[config.mk]
export PLATFORM = ihp-sg13g2
export DESIGN_NAME = iir_biquad_mc
export DESIGN_NICKNAME = d
export VERILOG_FILES = /design/src/rtl/iir_pkg.sv /design/src/rtl/iir_biquad_mc_mac.sv /design/src/rtl/iir_biquad_mc.sv
export SDC_FILE = /design/constraint.sdc
export NUM_CORES = 2
export LEC_CHECK = 0
export BUFFER_PORTS_ARGS = -buffer_cell sg13g2_buf_2
export CORE_MARGIN = 22
export CORE_UTILIZATION = 45
export CTS_CLUSTER_DIAMETER = 150
export DETAILED_ROUTE_END_ITERATION = 8
export GPL_TIMING_DRIVEN = 0
export REMOVE_ABC_BUFFERS = 1
export SLEW_MARGIN = 20
export SYNTH_ARGS = -nofsm -noshare
export SYNTH_HDL_FRONTEND = slang
export SYNTH_SLANG_ARGS = --single-unit
[constraint.sdc]
create_clock -name Clock -period 6.9 [get_ports Clock]
set_input_delay 0.69 -clock Clock [delete_from_list [all_inputs] [get_ports Clock]]
set_output_delay 0.69 -clock Clock [all_outputs]
set_load 0.005 [all_outputs]
[src/rtl/iir_pkg.sv]
// Shared constants, types and helpers for the multi-channel biquad filter.
package iir_pkg;

  localparam int unsigned WIDTH_DEF = 13;
  localparam int unsigned FRAC_DEF  = WIDTH_DEF - 1;

  typedef struct packed {
    logic signed [63:0] value;
    logic               flag;
  } limit_t;

  function automatic int unsigned iir_ch_w(input int unsigned channels);
    return (channels <= 2) ? 1 : $clog2(channels);
  endfunction

  // Clamps to the signed range of 'width' bits when sat=1; otherwise passes the
  // value through and the caller keeps only the low 'width' bits (wrap).
  function automatic limit_t iir_limit(input logic signed [63:0] v,
                                       input int unsigned width,
                                       input logic sat);
    logic signed [63:0] hi;
    logic signed [63:0] lo;
    limit_t r;
    hi      = (64'sd1 <<< (width - 1)) - 64'sd1;
    lo      = -(64'sd1 <<< (width - 1));
    r.flag  = (v > hi) || (v < lo);
    r.value = v;
    if (sat && (v > hi))      r.value = hi;
    else if (sat && (v < lo)) r.value = lo;
    return r;
  endfunction

endpackage

[src/rtl/iir_biquad_mc_mac.sv]
// Signed 3-term multiply-accumulate: x +/- sum((c_i*d_i) >>> FRAC), limited to WIDTH bits.
module iir_mac3
  import iir_pkg::*;
#(
  parameter int unsigned WIDTH    = WIDTH_DEF,
  parameter int unsigned FRAC     = WIDTH - 1,
  parameter bit          SATURATE = 1'b1
) (
  input  logic [WIDTH-1:0] x,
  input  logic [WIDTH-1:0] c0,
  input  logic [WIDTH-1:0] d0,
  input  logic [WIDTH-1:0] c1,
  input  logic [WIDTH-1:0] d1,
  input  logic [WIDTH-1:0] c2,
  input  logic [WIDTH-1:0] d2,
  input  logic             sub,
  output logic [WIDTH-1:0] y,
  output logic             flag
);

  localparam int unsigned PW = 2 * WIDTH;
  localparam int unsigned SW = WIDTH + 2;

  logic signed [PW-1:0] m0, m1, m2;
  logic signed [SW-1:0] p0, p1, p2, bias, sum;
  limit_t               lim;

  always_comb begin
    m0   = $signed(c0) * $signed(d0);
    m1   = $signed(c1) * $signed(d1);
    m2   = $signed(c2) * $signed(d2);
    p0   = SW'(m0 >>> FRAC);
    p1   = SW'(m1 >>> FRAC);
    p2   = SW'(m2 >>> FRAC);
    bias = SW'($signed(x));
    sum  = sub ? (bias - p0 - p1 - p2) : (bias + p0 + p1 + p2);
    lim  = iir_limit({{(64 - SW){sum[SW-1]}}, sum}, WIDTH, SATURATE);
    y    = lim.value[WIDTH-1:0];
    flag = lim.flag;
  end

endmodule

[src/rtl/iir_biquad_mc.sv]
// Time-multiplexed direct-form-II biquad: per-channel state, shared 2-stage datapath.
module iir_biquad_mc
  import iir_pkg::*;
#(
  parameter int unsigned WIDTH    = WIDTH_DEF,
  parameter int unsigned FRAC     = WIDTH - 1,
  parameter int unsigned CHANNELS = 4,
  parameter int unsigned CH_W     = iir_ch_w(CHANNELS),
  parameter bit          SATURATE = 1'b1
) (
  input  logic             Clock,
  input  logic             Resetn,
  input  logic             CLR,
  input  logic             VIN,
  input  logic [WIDTH-1:0] DIN,
  input  logic [CH_W-1:0]  CH_IN,
  input  logic [WIDTH-1:0] A1,
  input  logic [WIDTH-1:0] A2,
  input  logic [WIDTH-1:0] B0,
  input  logic [WIDTH-1:0] B1,
  input  logic [WIDTH-1:0] B2,
  output logic             VOUT,
  output logic [WIDTH-1:0] DOUT,
  output logic [CH_W-1:0]  CH_OUT,
  output logic             SAT_FLAG
);

  localparam logic [CH_W:0] CH_LIMIT = (CH_W + 1)'(CHANNELS);

  logic             s0_valid;
  logic [CH_W-1:0]  s0_ch;
  logic [WIDTH-1:0] s0_x, s0_a1, s0_a2, s0_b0, s0_b1, s0_b2;

  logic             s1_valid, s1_flag;
  logic [CH_W-1:0]  s1_ch;
  logic [WIDTH-1:0] s1_w, s1_w1, s1_w2, s1_b0, s1_b1, s1_b2;

  logic [WIDTH-1:0] w1_mem [CHANNELS];
  logic [WIDTH-1:0] w2_mem [CHANNELS];

  logic [CH_W-1:0]  rd_idx;
  logic [WIDTH-1:0] w1_rd, w2_rd, w_new, y_new;
  logic             w_flag, y_flag, accept;

  always_comb begin
    accept = VIN && ({1'b0, CH_IN} < CH_LIMIT);
    rd_idx = '0;
    if ({1'b0, s0_ch} < CH_LIMIT) rd_idx = s0_ch;
    w1_rd = w1_mem[rd_idx];
    w2_rd = w2_mem[rd_idx];
  end

  iir_mac3 #(.WIDTH(WIDTH), .FRAC(FRAC), .SATURATE(SATURATE)) u_mac_w (
    .x(s0_x), .c0('0), .d0('0), .c1(s0_a1), .d1(w1_rd), .c2(s0_a2), .d2(w2_rd),
    .sub(1'b1), .y(w_new), .flag(w_flag)
  );

  iir_mac3 #(.WIDTH(WIDTH), .FRAC(FRAC), .SATURATE(SATURATE)) u_mac_y (
    .x('0), .c0(s1_b0), .d0(s1_w), .c1(s1_b1), .d1(s1_w1), .c2(s1_b2), .d2(s1_w2),
    .sub(1'b0), .y(y_new), .flag(y_flag)
  );

  // The state write at the S1 edge is what the next captured sample reads,
  // so back-to-back samples on one channel need no forwarding.
  always_ff @(posedge Clock) begin
    if (!Resetn) begin
      s0_valid <= 1'b0;
      s0_ch    <= '0;
      s0_x     <= '0;
      s0_a1    <= '0;
      s0_a2    <= '0;
      s0_b0    <= '0;
      s0_b1    <= '0;
      s0_b2    <= '0;
      s1_valid <= 1'b0;
      s1_flag  <= 1'b0;
      s1_ch    <= '0;
      s1_w     <= '0;
      s1_w1    <= '0;
      s1_w2    <= '0;
      s1_b0    <= '0;
      s1_b1    <= '0;
      s1_b2    <= '0;
      VOUT     <= 1'b0;
      DOUT     <= '0;
      CH_OUT   <= '0;
      SAT_FLAG <= 1'b0;
      for (int unsigned i = 0; i < CHANNELS; i++) begin
        w1_mem[i] <= '0;
        w2_mem[i] <= '0;
      end
    end else if (CLR) begin
      s0_valid <= 1'b0;
      s1_valid <= 1'b0;
      VOUT     <= 1'b0;
      for (int unsigned i = 0; i < CHANNELS; i++) begin
        w1_mem[i] <= '0;
        w2_mem[i] <= '0;
      end
    end else begin
      s0_valid <= accept;
      s0_ch    <= CH_IN;
      s0_x     <= DIN;
      s0_a1    <= A1;
      s0_a2    <= A2;
      s0_b0    <= B0;
      s0_b1    <= B1;
      s0_b2    <= B2;

      if (s0_valid) begin
        w1_mem[rd_idx] <= w_new;
        w2_mem[rd_idx] <= w1_rd;
      end
      s1_valid <= s0_valid;
      s1_flag  <= w_flag;
      s1_ch    <= s0_ch;
      s1_w     <= w_new;
      s1_w1    <= w1_rd;
      s1_w2    <= w2_rd;
      s1_b0    <= s0_b0;
      s1_b1    <= s0_b1;
      s1_b2    <= s0_b2;

      VOUT <= s1_valid;
      if (s1_valid) begin
        DOUT     <= y_new;
        CH_OUT   <= s1_ch;
        SAT_FLAG <= s1_flag | y_flag;
      end
    end
  end

endmodule
[ihp-sg13g2_excerpts/config.mk]
# Excerpt of ihp-sg13g2/config.mk
# A value set with ?= is a default, which the design's own settings replace.
export DONT_USE_CELLS += \
sg13g2_lgcp_1 \
sg13g2_sighold \
sg13g2_slgcp_1 \
sg13g2_dfrbp_2
export IO_PLACER_V ?= Metal2
export IO_PLACER_H ?= Metal3
export CORE_MARGIN ?= 17.5
export PLACE_DENSITY ?= 0.65
export MIN_ROUTING_LAYER    ?= Metal2
export MAX_ROUTING_LAYER    ?= Metal5
[ihp-sg13g2_excerpts/tech.lef]
# Excerpt of ihp-sg13g2/lef/sg13g2_tech.lef
LAYER Metal1
  TYPE ROUTING ;
  DIRECTION HORIZONTAL ;
  PITCH 0.42 ;
  WIDTH 0.16 ;
END Metal1
LAYER Metal2
  TYPE ROUTING ;
  DIRECTION VERTICAL ;
  PITCH 0.48 ;
  WIDTH 0.20 ;
END Metal2
LAYER Metal3
  TYPE ROUTING ;
  DIRECTION HORIZONTAL ;
  PITCH 0.42 ;
  WIDTH 0.20 ;
END Metal3
LAYER Metal4
  TYPE ROUTING ;
  DIRECTION VERTICAL ;
  PITCH 0.48 ;
  WIDTH 0.20 ;
END Metal4
LAYER Metal5
  TYPE ROUTING ;
  DIRECTION HORIZONTAL ;
  PITCH 0.42 ;
  WIDTH 0.20 ;
END Metal5
# Excerpt of ihp-sg13g2/lef/sg13g2_stdcell.lef
SITE CoreSite
  CLASS CORE ;
  SIZE 0.48 BY 3.78 ;
END CoreSite
[ihp-sg13g2_excerpts/setRC.tcl]
# Excerpt of ihp-sg13g2/setRC.tcl
# Resistance in kohm and capacitance in pF, per um of wire. Final timing uses extracted values instead.
set_layer_rc -layer Metal2 -resistance 2.53519E-03 -capacitance 1.69121E-04
set_layer_rc -layer Metal3 -resistance 1.54329E-03 -capacitance 1.82832E-04
set_layer_rc -layer Metal4 -resistance 6.31424E-04 -capacitance 1.66454E-04
set_layer_rc -layer Metal5 -resistance 6.84051E-04 -capacitance 8.57431E-05
set_wire_rc -signal -resistance 2.07259E-03 -capacitance 1.73072E-04
set_wire_rc -clock -resistance 2.48603E-03 -capacitance 1.44812E-04
[ihp-sg13g2_excerpts/cells.lib]
/* Parts of the Liberty data used for synthesis and timing (excerpt, values as in the source). It
   holds, for a selection of cell families, the type with the most total area after synthesis. Some
   cells of the worst setup path after layout are included. Delay tables are given for some arcs of
   that path, cut to the rows and columns near its slews and loads. Where several tables fit an
   arc's edges, the slowest sets its delay; tables that set no delay on this path are left out.
   Everything else is left out. */
/* ihp-sg13g2/lib/sg13g2_stdcell_typ_1p20V_25C.lib */
library (sg13g2_stdcell_typ_1p20V_25C) {
  delay_model : table_lookup;
  capacitive_load_unit (1,pf);
  leakage_power_unit : "1pW";
  time_unit : "1ns";
  voltage_unit : "1V";
  nom_temperature : 25;
  nom_voltage : 1.2;
  operating_conditions (sg13g2_stdcell_typ_1p20V_25C) {
    process : 1;
    temperature : 25;
    voltage : 1.2;
  }
  lu_table_template (TIMING_DELAY_7x7ds1) {
    variable_1 : input_net_transition;
    variable_2 : total_output_net_capacitance;
  }
  cell (sg13g2_a221oi_1) {
    area : 14.5152;
    pin (Y) {
      direction : "output";
      function : "!((A1*A2)+(B1*B2)+C1)";
      timing () {
        related_pin : "C1";
        timing_sense : negative_unate;
        timing_type : combinational;
        when : "(!A1 * !A2 * B1 * !B2)";
        cell_rise (TIMING_DELAY_7x7ds1) {
          index_1 ("0.0186, 0.0966");
          index_2 ("0.001, 0.0234");
          values ( \
            "0.0608354, 0.227885", \
            "0.0892334, 0.26018" \
          );
        }
      }
    }
    pin (A1) {
      direction : "input";
      capacitance : 0.00296655;
      rise_capacitance : 0.00294125;
      fall_capacitance : 0.00299185;
    }
    pin (A2) {
      direction : "input";
      capacitance : 0.00300247;
      rise_capacitance : 0.00305076;
      fall_capacitance : 0.00295419;
    }
    pin (B1) {
      direction : "input";
      capacitance : 0.00292453;
      rise_capacitance : 0.00291621;
      fall_capacitance : 0.00293285;
    }
    pin (B2) {
      direction : "input";
      capacitance : 0.00302059;
      rise_capacitance : 0.00308525;
      fall_capacitance : 0.00295594;
    }
    pin (C1) {
      direction : "input";
      capacitance : 0.0028559;
      rise_capacitance : 0.00293337;
      fall_capacitance : 0.00277843;
    }
  }
  cell (sg13g2_buf_4) {
    area : 14.5152;
    pin (X) {
      direction : "output";
      function : "A";
      timing () {
        related_pin : "A";
        timing_sense : positive_unate;
        timing_type : combinational;
        cell_rise (TIMING_DELAY_7x7ds1) {
          index_1 ("0.0186, 0.0966, 0.174, 0.3294");
          index_2 ("0.001, 0.0936, 0.156");
          values ( \
            "0.0708627, 0.146472, 0.190494", \
            "0.112562, 0.189354, 0.233147", \
            "0.142069, 0.221334, 0.264958", \
            "0.186016, 0.270647, 0.313167" \
          );
        }
      }
    }
    pin (A) {
      direction : "input";
      capacitance : 0.00370215;
      rise_capacitance : 0.0038592;
      fall_capacitance : 0.00354511;
    }
  }
  cell (sg13g2_dfrbpq_1) {
    area : 48.9888;
    cell_leakage_power : 510.516;
    pin (Q) {
      direction : "output";
      function : "IQ";
    }
    pin (CLK) {
      direction : "input";
      capacitance : 0.00276968;
      rise_capacitance : 0.00296935;
      fall_capacitance : 0.00253673;
    }
    pin (D) {
      direction : "input";
      capacitance : 0.00141962;
      rise_capacitance : 0.00140953;
      fall_capacitance : 0.00142972;
    }
    pin (RESET_B) {
      direction : "input";
      capacitance : 0.00508666;
      rise_capacitance : 0.00509659;
      fall_capacitance : 0.00507838;
    }
    ff (IQ,IQN) {
      clear : "RESET_B'";
      clocked_on : "CLK";
      next_state : "D";
    }
  }
  cell (sg13g2_nand2_1) {
    area : 7.2576;
    cell_leakage_power : 81.2456;
    pin (Y) {
      direction : "output";
      function : "!(A*B)";
    }
    pin (A) {
      direction : "input";
      capacitance : 0.00288593;
      rise_capacitance : 0.00292764;
      fall_capacitance : 0.00284422;
    }
    pin (B) {
      direction : "input";
      capacitance : 0.00297812;
      rise_capacitance : 0.00309603;
      fall_capacitance : 0.0028602;
    }
  }
  cell (sg13g2_nand2b_2) {
    area : 14.5152;
    pin (Y) {
      direction : "output";
      function : "!(!A_N*B)";
      timing () {
        related_pin : "A_N";
        timing_sense : positive_unate;
        timing_type : combinational;
        cell_rise (TIMING_DELAY_7x7ds1) {
          index_1 ("0.0186, 0.0966, 0.174");
          index_2 ("0.001, 0.0468, 0.078");
          values ( \
            "0.0679004, 0.13623, 0.179769", \
            "0.107314, 0.176272, 0.219833", \
            "0.133942, 0.204032, 0.247426" \
          );
        }
      }
    }
    pin (A_N) {
      direction : "input";
      capacitance : 0.00219968;
      rise_capacitance : 0.00223209;
      fall_capacitance : 0.00216728;
    }
    pin (B) {
      direction : "input";
      capacitance : 0.00561566;
      rise_capacitance : 0.00570838;
      fall_capacitance : 0.00552294;
    }
  }
  cell (sg13g2_o21ai_1) {
    area : 9.072;
    cell_leakage_power : 126.64;
    pin (Y) {
      direction : "output";
      function : "!((A1+A2)*B1)";
      timing () {
        related_pin : "A2";
        timing_sense : negative_unate;
        timing_type : combinational;
        cell_rise (TIMING_DELAY_7x7ds1) {
          index_1 ("0.0186, 0.0966, 0.174");
          index_2 ("0.001, 0.0234");
          values ( \
            "0.0584838, 0.216364", \
            "0.0878974, 0.251992", \
            "0.108542, 0.286795" \
          );
        }
      }
    }
    pin (A1) {
      direction : "input";
      capacitance : 0.00337155;
      rise_capacitance : 0.00346418;
      fall_capacitance : 0.00327892;
    }
    pin (A2) {
      direction : "input";
      capacitance : 0.0033406;
      rise_capacitance : 0.00352754;
      fall_capacitance : 0.00315366;
    }
    pin (B1) {
      direction : "input";
      capacitance : 0.00320963;
      rise_capacitance : 0.00329962;
      fall_capacitance : 0.00311964;
    }
  }
  cell (sg13g2_xnor2_1) {
    area : 14.5152;
    cell_leakage_power : 194.767;
    pin (Y) {
      direction : "output";
      function : "!(A^B)";
      timing () {
        related_pin : "B";
        timing_sense : non_unate;
        timing_type : combinational;
        cell_rise (TIMING_DELAY_7x7ds1) {
          index_1 ("0.0966, 0.174, 0.3294");
          index_2 ("0.001, 0.0234");
          values ( \
            "0.0754391, 0.216223", \
            "0.0931871, 0.250497", \
            "0.117208, 0.310498" \
          );
        }
      }
    }
    pin (A) {
      direction : "input";
      capacitance : 0.00562179;
      rise_capacitance : 0.00565498;
      fall_capacitance : 0.0055886;
    }
    pin (B) {
      direction : "input";
      capacitance : 0.00508831;
      rise_capacitance : 0.00510961;
      fall_capacitance : 0.00506701;
    }
  }
}
# Word level (Yosys, flattened, before mapping)
# Memories as Yosys holds them, arrays and structs flattened. A register that Yosys moved wholly into a read port is not among the register bits.
# Index checks and enable logic that the tools add are counted.
dict set report word_totals {
  reg_bits 180
  ram_bits 104
  input_bits 84
  word_cells 83
  mem_count 2
}
# name depth word_bits read_ports rd_clocked_by_memory_dff write_ports line_no
set mem_list {}
lappend mem_list {w1_mem 4 13 1 1 4 iir_biquad_mc.sv:38} ;# logic [WIDTH-1:0] w1_mem [CHANNELS];
lappend mem_list {w2_mem 4 13 1 1 4 iir_biquad_mc.sv:39} ;# logic [WIDTH-1:0] w2_mem [CHANNELS];
dict set report classes {
  add_sub_neg 4
  mul 5
  n_lt_le_gt_ge 4
  muxes 30
  n_bitwise 11
  reduce_logical 6
}
# cell n
set ops {}
lappend ops {{13-bit two-way mux} 14}
lappend ops {{13-bit by 13-bit multiplier with 26-bit output} 5}
lappend ops {{15-bit by 13-bit > comparator with 1-bit output, second input constant} 2}
lappend ops {{15-bit by 13-bit less-than comparator with 1-bit output, second input constant} 2}
lappend ops {{13-bit OR reduction} 2}
lappend ops {{14-bit by 14-bit adder with 15-bit output} 1}
lappend ops {{15-bit by 14-bit adder with 15-bit output} 1}
lappend ops {{13-bit by 14-bit subtractor with 15-bit output} 1}
lappend ops {{15-bit by 14-bit subtractor with 15-bit output} 1}
lappend ops {{2-bit two-way mux} 6}
lappend ops {{1-bit two-way mux} 10}
lappend ops {{1-bit OR} 9}
lappend ops {{1-bit logical OR} 2}
lappend ops {{1-bit inverter} 2}
lappend ops {{2-bit AND reduction} 1}
lappend ops {{2-bit OR reduction} 1}

# Logic depth before layout (Yosys ltp)
dict set report depth {
  ltp_word 7
  depth_mapped 52
  mapped_depth_nobuf 33
}

# Modules after synthesis
# Synthesis repeated with hierarchy kept, for this count alone.
dict set report unflattened {
  hier_cells 12023
  area_unflattened_um2 135378.8
}
# module n_inst cells_each area_each_um2 seq_area_each_um2
set modules_own_cells {}
lappend modules_own_cells {iir_mac3 2 5384 56091.8 0.0}
lappend modules_own_cells {iir_biquad_mc 1 1255 23195.3 14010.8}

# Worst setup path before layout
# Ideal clock, no wire load.
dict set report synth_timing {
  path_kind {register to register}
  startpoint {reg with a tool-made name}
  endpoint {mem w1_mem[0][7] in the netlist's numbering}
  setup_time_ns 0.119
  arrival_time_ns 5.407
  required_time_ns 6.781
  setup_slack_ns 1.374
  stages_incl_launch_ff 50
  n_path_buf 16
  cell_sequence {dfrbpq_1 > buf_16 > buf_16 > mux2_1 > buf_4 > buf_16 > a22oi_1 > buf_1 > a21o_1 > buf_1 > nand4_1 > buf_1 > a221oi_1 > or4_1 > buf_1 > o21ai_1 > a22oi_1 > nand2b_1 > [... 14 more ...] > o21ai_1 > nor2b_1 > o21ai_1 > buf_8 > a221oi_1 > buf_4 > a22oi_1 > o21ai_1 > o21ai_1 > a22oi_1 > nor4_2 > mux2_1 > a221oi_1 > buf_8 > buf_16 > nand2b_2 > nand2_2 > a21o_1}
}
# element line_no
set synth_lines {}
lappend synth_lines {{end: declaration} iir_biquad_mc.sv:38}

# Use of the excerpt's cells after synthesis
# cell_type n total_area_um2
set synth_cells_by_type {}
lappend synth_cells_by_type {xnor2_1 1160 16837.6}
lappend synth_cells_by_type {dfrbpq_1 286 14010.8}
lappend synth_cells_by_type {nand2_1 1254 9101.0}
lappend synth_cells_by_type {o21ai_1 960 8709.1}
lappend synth_cells_by_type {buf_4 154 2235.3}
lappend synth_cells_by_type {a221oi_1 124 1799.9}
lappend synth_cells_by_type {nand2b_2 10 145.2}
lappend synth_cells_by_type {{types not in the excerpt (38)} 5978 60643.7}
lappend synth_cells_by_type {{all cells} 9926 113482.7}

# Slew, load and delay along the final worst setup path
# With extracted wires. A load is pins plus wire; the timer also models wire resistance, so a delay can differ from the table's value at that load.
dict set report layout_path_start {
  path_kind {register to register}
  launch_clock_arrival_ns 0.3299
}
# cell_type pins edges input_wire_delay_ns in_slew_ns fanout output_load_pF arc_delay_ns out_arrival_ns
set layout_path_arcs {}
lappend layout_path_arcs {dfrbpq_2 {CLK -> Q} {rise -> rise} 0.0000 0.0295 3 0.0733 0.2790 0.6089}
lappend layout_path_arcs {buf_8 {A -> X} {rise -> rise} 0.0049 0.1546 8 0.0653 0.1375 0.7512}
lappend layout_path_arcs {buf_4 {A -> X} {rise -> rise} 0.0017 0.0489 8 0.0604 0.1350 0.8879}
lappend layout_path_arcs {mux2_1 {S -> X} {rise -> fall} 0.0017 0.0751 8 0.0526 0.2944 1.1840}
lappend layout_path_arcs {a22oi_1 {B1 -> Y} {fall -> rise} 0.0023 0.1746 2 0.0206 0.2404 1.4267}
lappend layout_path_arcs {xnor2_1 {A -> Y} {rise -> rise} 0.0005 0.2161 1 0.0058 0.1485 1.5757}
lappend layout_path_arcs {xnor2_1 {B -> Y} {rise -> rise} 0.0000 0.1045 3 0.0156 0.1700 1.7457}
lappend layout_path_arcs {xnor2_1 {A -> Y} {rise -> fall} 0.0002 0.1596 4 0.0185 0.1813 1.9272}
lappend layout_path_arcs {buf_1 {A -> X} {fall -> fall} 0.0003 0.1433 1 0.0060 0.1103 2.0378}
lappend layout_path_arcs {a221oi_1 {B2 -> Y} {fall -> rise} 0.0001 0.0319 1 0.0036 0.1355 2.1734}
lappend layout_path_arcs {a22oi_1 {A2 -> Y} {rise -> fall} 0.0000 0.1152 6 0.0270 0.2033 2.3767}
lappend layout_path_arcs {nor4_1 {A -> Y} {fall -> rise} 0.0005 0.1766 1 0.0068 0.2283 2.6055}
lappend layout_path_arcs {{[... 19 more ...]} n/a n/a n/a n/a n/a n/a n/a n/a}
lappend layout_path_arcs {a221oi_1 {A1 -> Y} {rise -> fall} 0.0003 0.1944 1 0.0041 0.1335 5.2704}
lappend layout_path_arcs {buf_2 {A -> X} {fall -> fall} 0.0000 0.1022 7 0.0310 0.1398 5.4102}
lappend layout_path_arcs {o21ai_1 {A2 -> Y} {fall -> rise} 0.0007 0.0608 1 0.0035 0.0926 5.5035}
lappend layout_path_arcs {a21oi_1 {B1 -> Y} {rise -> fall} 0.0000 0.0787 1 0.0066 0.0568 5.5603}
lappend layout_path_arcs {nor4_2 {C -> Y} {fall -> rise} 0.0001 0.0906 4 0.0237 0.2504 5.8108}
lappend layout_path_arcs {mux2_1 {S -> X} {rise -> fall} 0.0002 0.2513 1 0.0047 0.2193 6.0304}
lappend layout_path_arcs {a221oi_1 {C1 -> Y} {fall -> rise} 0.0001 0.0394 2 0.0136 0.1630 6.1934}
lappend layout_path_arcs {buf_4 {A -> X} {rise -> rise} 0.0003 0.2288 8 0.0552 0.2038 6.3976}
lappend layout_path_arcs {nand2b_2 {A_N -> Y} {rise -> rise} 0.0029 0.0759 2 0.0354 0.1478 6.5482}
lappend layout_path_arcs {buf_1 {A -> X} {rise -> rise} 0.0018 0.0922 1 0.0162 0.1260 6.6760}
lappend layout_path_arcs {nand3_1 {C -> Y} {rise -> fall} 0.0004 0.0750 1 0.0025 0.0852 6.7617}
lappend layout_path_arcs {nor2b_1 {B_N -> Y} {fall -> fall} 0.0000 0.0635 1 0.0017 0.0799 6.8416}
dict set report layout_capture {
  arrival_time_ns 6.8416
  required_time_ns 7.1061
  setup_slack_ns 0.2644
}

==> results.md <==
- Sequential share of the synthesized area: roughly 12%
- Placement Rows: around 130
- Slowest cell on crit path: mux2_1
- Number of buffers and inverters on the critical path: 9
- Pwr dens: 48.27 mW/mm^2
- Final worst slack: about 0.26 ns
- Seq cells post-synth: 286
- Worst endpoint data arrival time: slightly below 7 ns
- Sink Count: between 200 and 300
- Antenna violations before repair: 2
- Syn Std Cell Area: approximately 0.11 mm^2
- WP depth: 42
- Syn Inst Count: between 9000 and 10000
- Worst Tran Pin Value: 0.7559 ns
- Cell taking the most area after synthesis: xnor2_1
- Cts bufs inserted: 50
- Maximum clock path buffer count: 3
- TritonCTS clock tree: built
- GRT Total Usage: roughly 11%
- Most frequent cells in the layout: nand2_1 (1246), xnor2_1 (1160), o21ai_1 (960), buf_1 (837), nor2_1 (668)
- Element type at the critical path end: flop
- Total core area: ~0.25 mm^2
- Hold_sp: w2_mem[0][10]
- Skew final: approximately 0.023 ns
- Worst min path class: reg -> reg
- Root buffer cell: buf_16
- Sum Neg Setup Slack: 0 ns
- Tcrit/Tclk final: a little over nine tenths
- Clock Latency Late Sink: around 0.33 ns
- CP Class: reg -> reg
- Max-Cap Viols: 0
- Total gr overflow: 0
- Wire per inst: ~27 um
- Fmax: about 0.15 GHz
- Fin crit period: approximately 6.6 ns
- Initial DRC Count: between 4000 and 5000
- Tap Cells: 0
- Synthesized area per cell: roughly 11 um^2
- CP Launch Type: flop
- I/O Pins: ~100
- Max-slew violations: 0
- Dpl hpwl: roughly 220000 um
- Synth top area share: ~15%
- Antenna diodes: 0
- Initial Util: ~45%
- RR Endpoint: s1_w[0]
- DR vias: between 60000 and 70000
- Static Leak: 8938 nW
- Largest net degree at the start of global routing: 9
- DIE WIDTH: around 550 um
- Fill count: between 15000 and 20000
- CP Capture Point: s1_w[0]
- Share of layout cells above drive strength 1: 5.030%
- Die area: approximately 0.30 mm^2
- Reg2reg path depth: 42
- First-pass GRT wire length: between 400000 and 500000 um
- H-tree depth: 3
- CTS hold repair buffers: 0
- Synth area leaders: xnor2_1 (15%), dfrbpq_1 (12%), nand2_1 (8.0%), o21ai_1 (7.7%), buf_1 (5.5%)
- Slew margin rel.: 69.85%
- Synthesis warning total: 1
- Commonest non-fill, non-tap cell in the layout: nand2_1
- Final hold violations: 0
- Outcome: finished, final reports clean
- Remaining DRCs: 0
- Via-per-instance ratio: 6.581
- Final WL: between 200000 and 300000 um
- Finish-stage setup viols: 0
- Max-fanout violation count: 0
- Routability cong.: 0.4843
- Clk slew on worst S/H paths: 0.03 ns
- Number of global-route vias before repair: roughly 60000
- Max VDD drop: between 3 and 4 mV
- Largest regs: w1_mem (52), w2_mem (52)
- DRT Pass-1 Iters: 6
- Post-Place Setup Slack: -2.271 ns
- R2R Setup Slk: roughly 0.26 ns
- Worst Path Max Fanout: 8
- Netlist cell types: between 40 and 50
- Port buffer count: 100
- CP peak stage delay: between 0.2 and 0.3 ns
- Final net count: around 10000
- DIE HEIGHT: 546.2 um
- Antenna-violating nets left: 0
- CP required: 7.11 ns
- CP top delay family: compound AO/OA/AOI/OAI gates
- Area grow syn2layout: 0.7400%
## cell usage after synthesis, drive strengths merged
cell,number
and4,32
mux4,31
buf,1386
nand2,1271
dfrbpq,286
nand3,278
or3,61
and2,437
or2,199
nor2b,160
nand3b,44
mux2,232
tiehi,1
a22oi,357
nand4,144
nor2,681
xnor2,1160
dlygate4sd2,1
nor4,40
a221oi,124
xor2,406
a21oi,609
nand2b,223
nor3,157
o21ai,960
a21o,262
and3,120
or4,14
inv,250
## tightest hold or removal path, stage by stage (launching register included)
cell and delay, ns:
dfrbpq_1 0.18, nand3_1 0.04, o21ai_1 0.04
## cell families after synthesis
kind of cell    count (synthesis)  share of synthesized area [%]
xor+xnor                     1566                          20.03
mux                           263                          4.752
buf+inv                      1637                          13.10
compound gates               2312                          20.51
simple gates                 3861                          29.26
other cells                     1                       0.006395
flops                         286                          12.35
## final cells by class
type	instances	area, um^2	area share (%)
Clock inverter	7	54.43	0.04761
Sequential cell	286	14020	12.26
Inverter	250	1372	1.200
Multi-Input combinational cell	8002	84940	74.29
Tie cell	286	2076	1.815
Clock buffer	62	2791	2.441
Timing Repair Buffer	1126	9090	7.950
## where the power goes
group	internal (W)	switching [W]
Clock	0.00130	0.000666
Combinational	0.000465	0.000740
Sequential	0.00231	0.0000326
## what timing repair did
action                     4_1_cts  5_1_grt
pin swaps                       51      192
setup buffers                   81      281
setup endpoints to repair       79       80
cloned                           0        0
gates resized for setup         54      162
## per-stage QoR
stage               area [um^2]  power [W]  util (%)  instances  hold slack (ns)
finish                   114300   0.005519     45.64      10020           0.2975
floorplan                102100   0.003146         -       8824           0.2762
global route             114300   0.005719     45.64      10020           0.3141
global placement         103000   0.003444     41.11       8924           0.2874
CTS                      111600   0.005484     44.54       9751           0.2998
detailed placement       107900   0.003511     43.08       9604           0.2923
## worst min-delay path by stage
| stage | endpoint | cells past startpoint | slack, ns |
|---|---|---|---|
| 3_5_place_dp | w2_mem[0][11] | 2 | 0.29 |
| 3_3_place_gp | w2_mem[2][10] | 2 | 0.29 |
| 6_report | w2_mem[0][10] | 2 | 0.30 |
| 4_1_cts | w2_mem[2][2] | 2 | 0.30 |
| 2_1_floorplan | w2_mem[1][10] | 2 | 0.28 |
| 5_1_grt | w2_mem[0][7] | 2 | 0.31 |
## per-layer routing
metal / track usage (%) / vias up / routed length (um)
Metal5: 0.007916 / - / 381
Metal1: - / 32910 / -
Metal4: 0.8729 / 43 / 21550
Metal2: 26.67 / 30070 / 130300
Metal3: 17.79 / 2914 / 116900
Power figures use the tool's default switching activity.
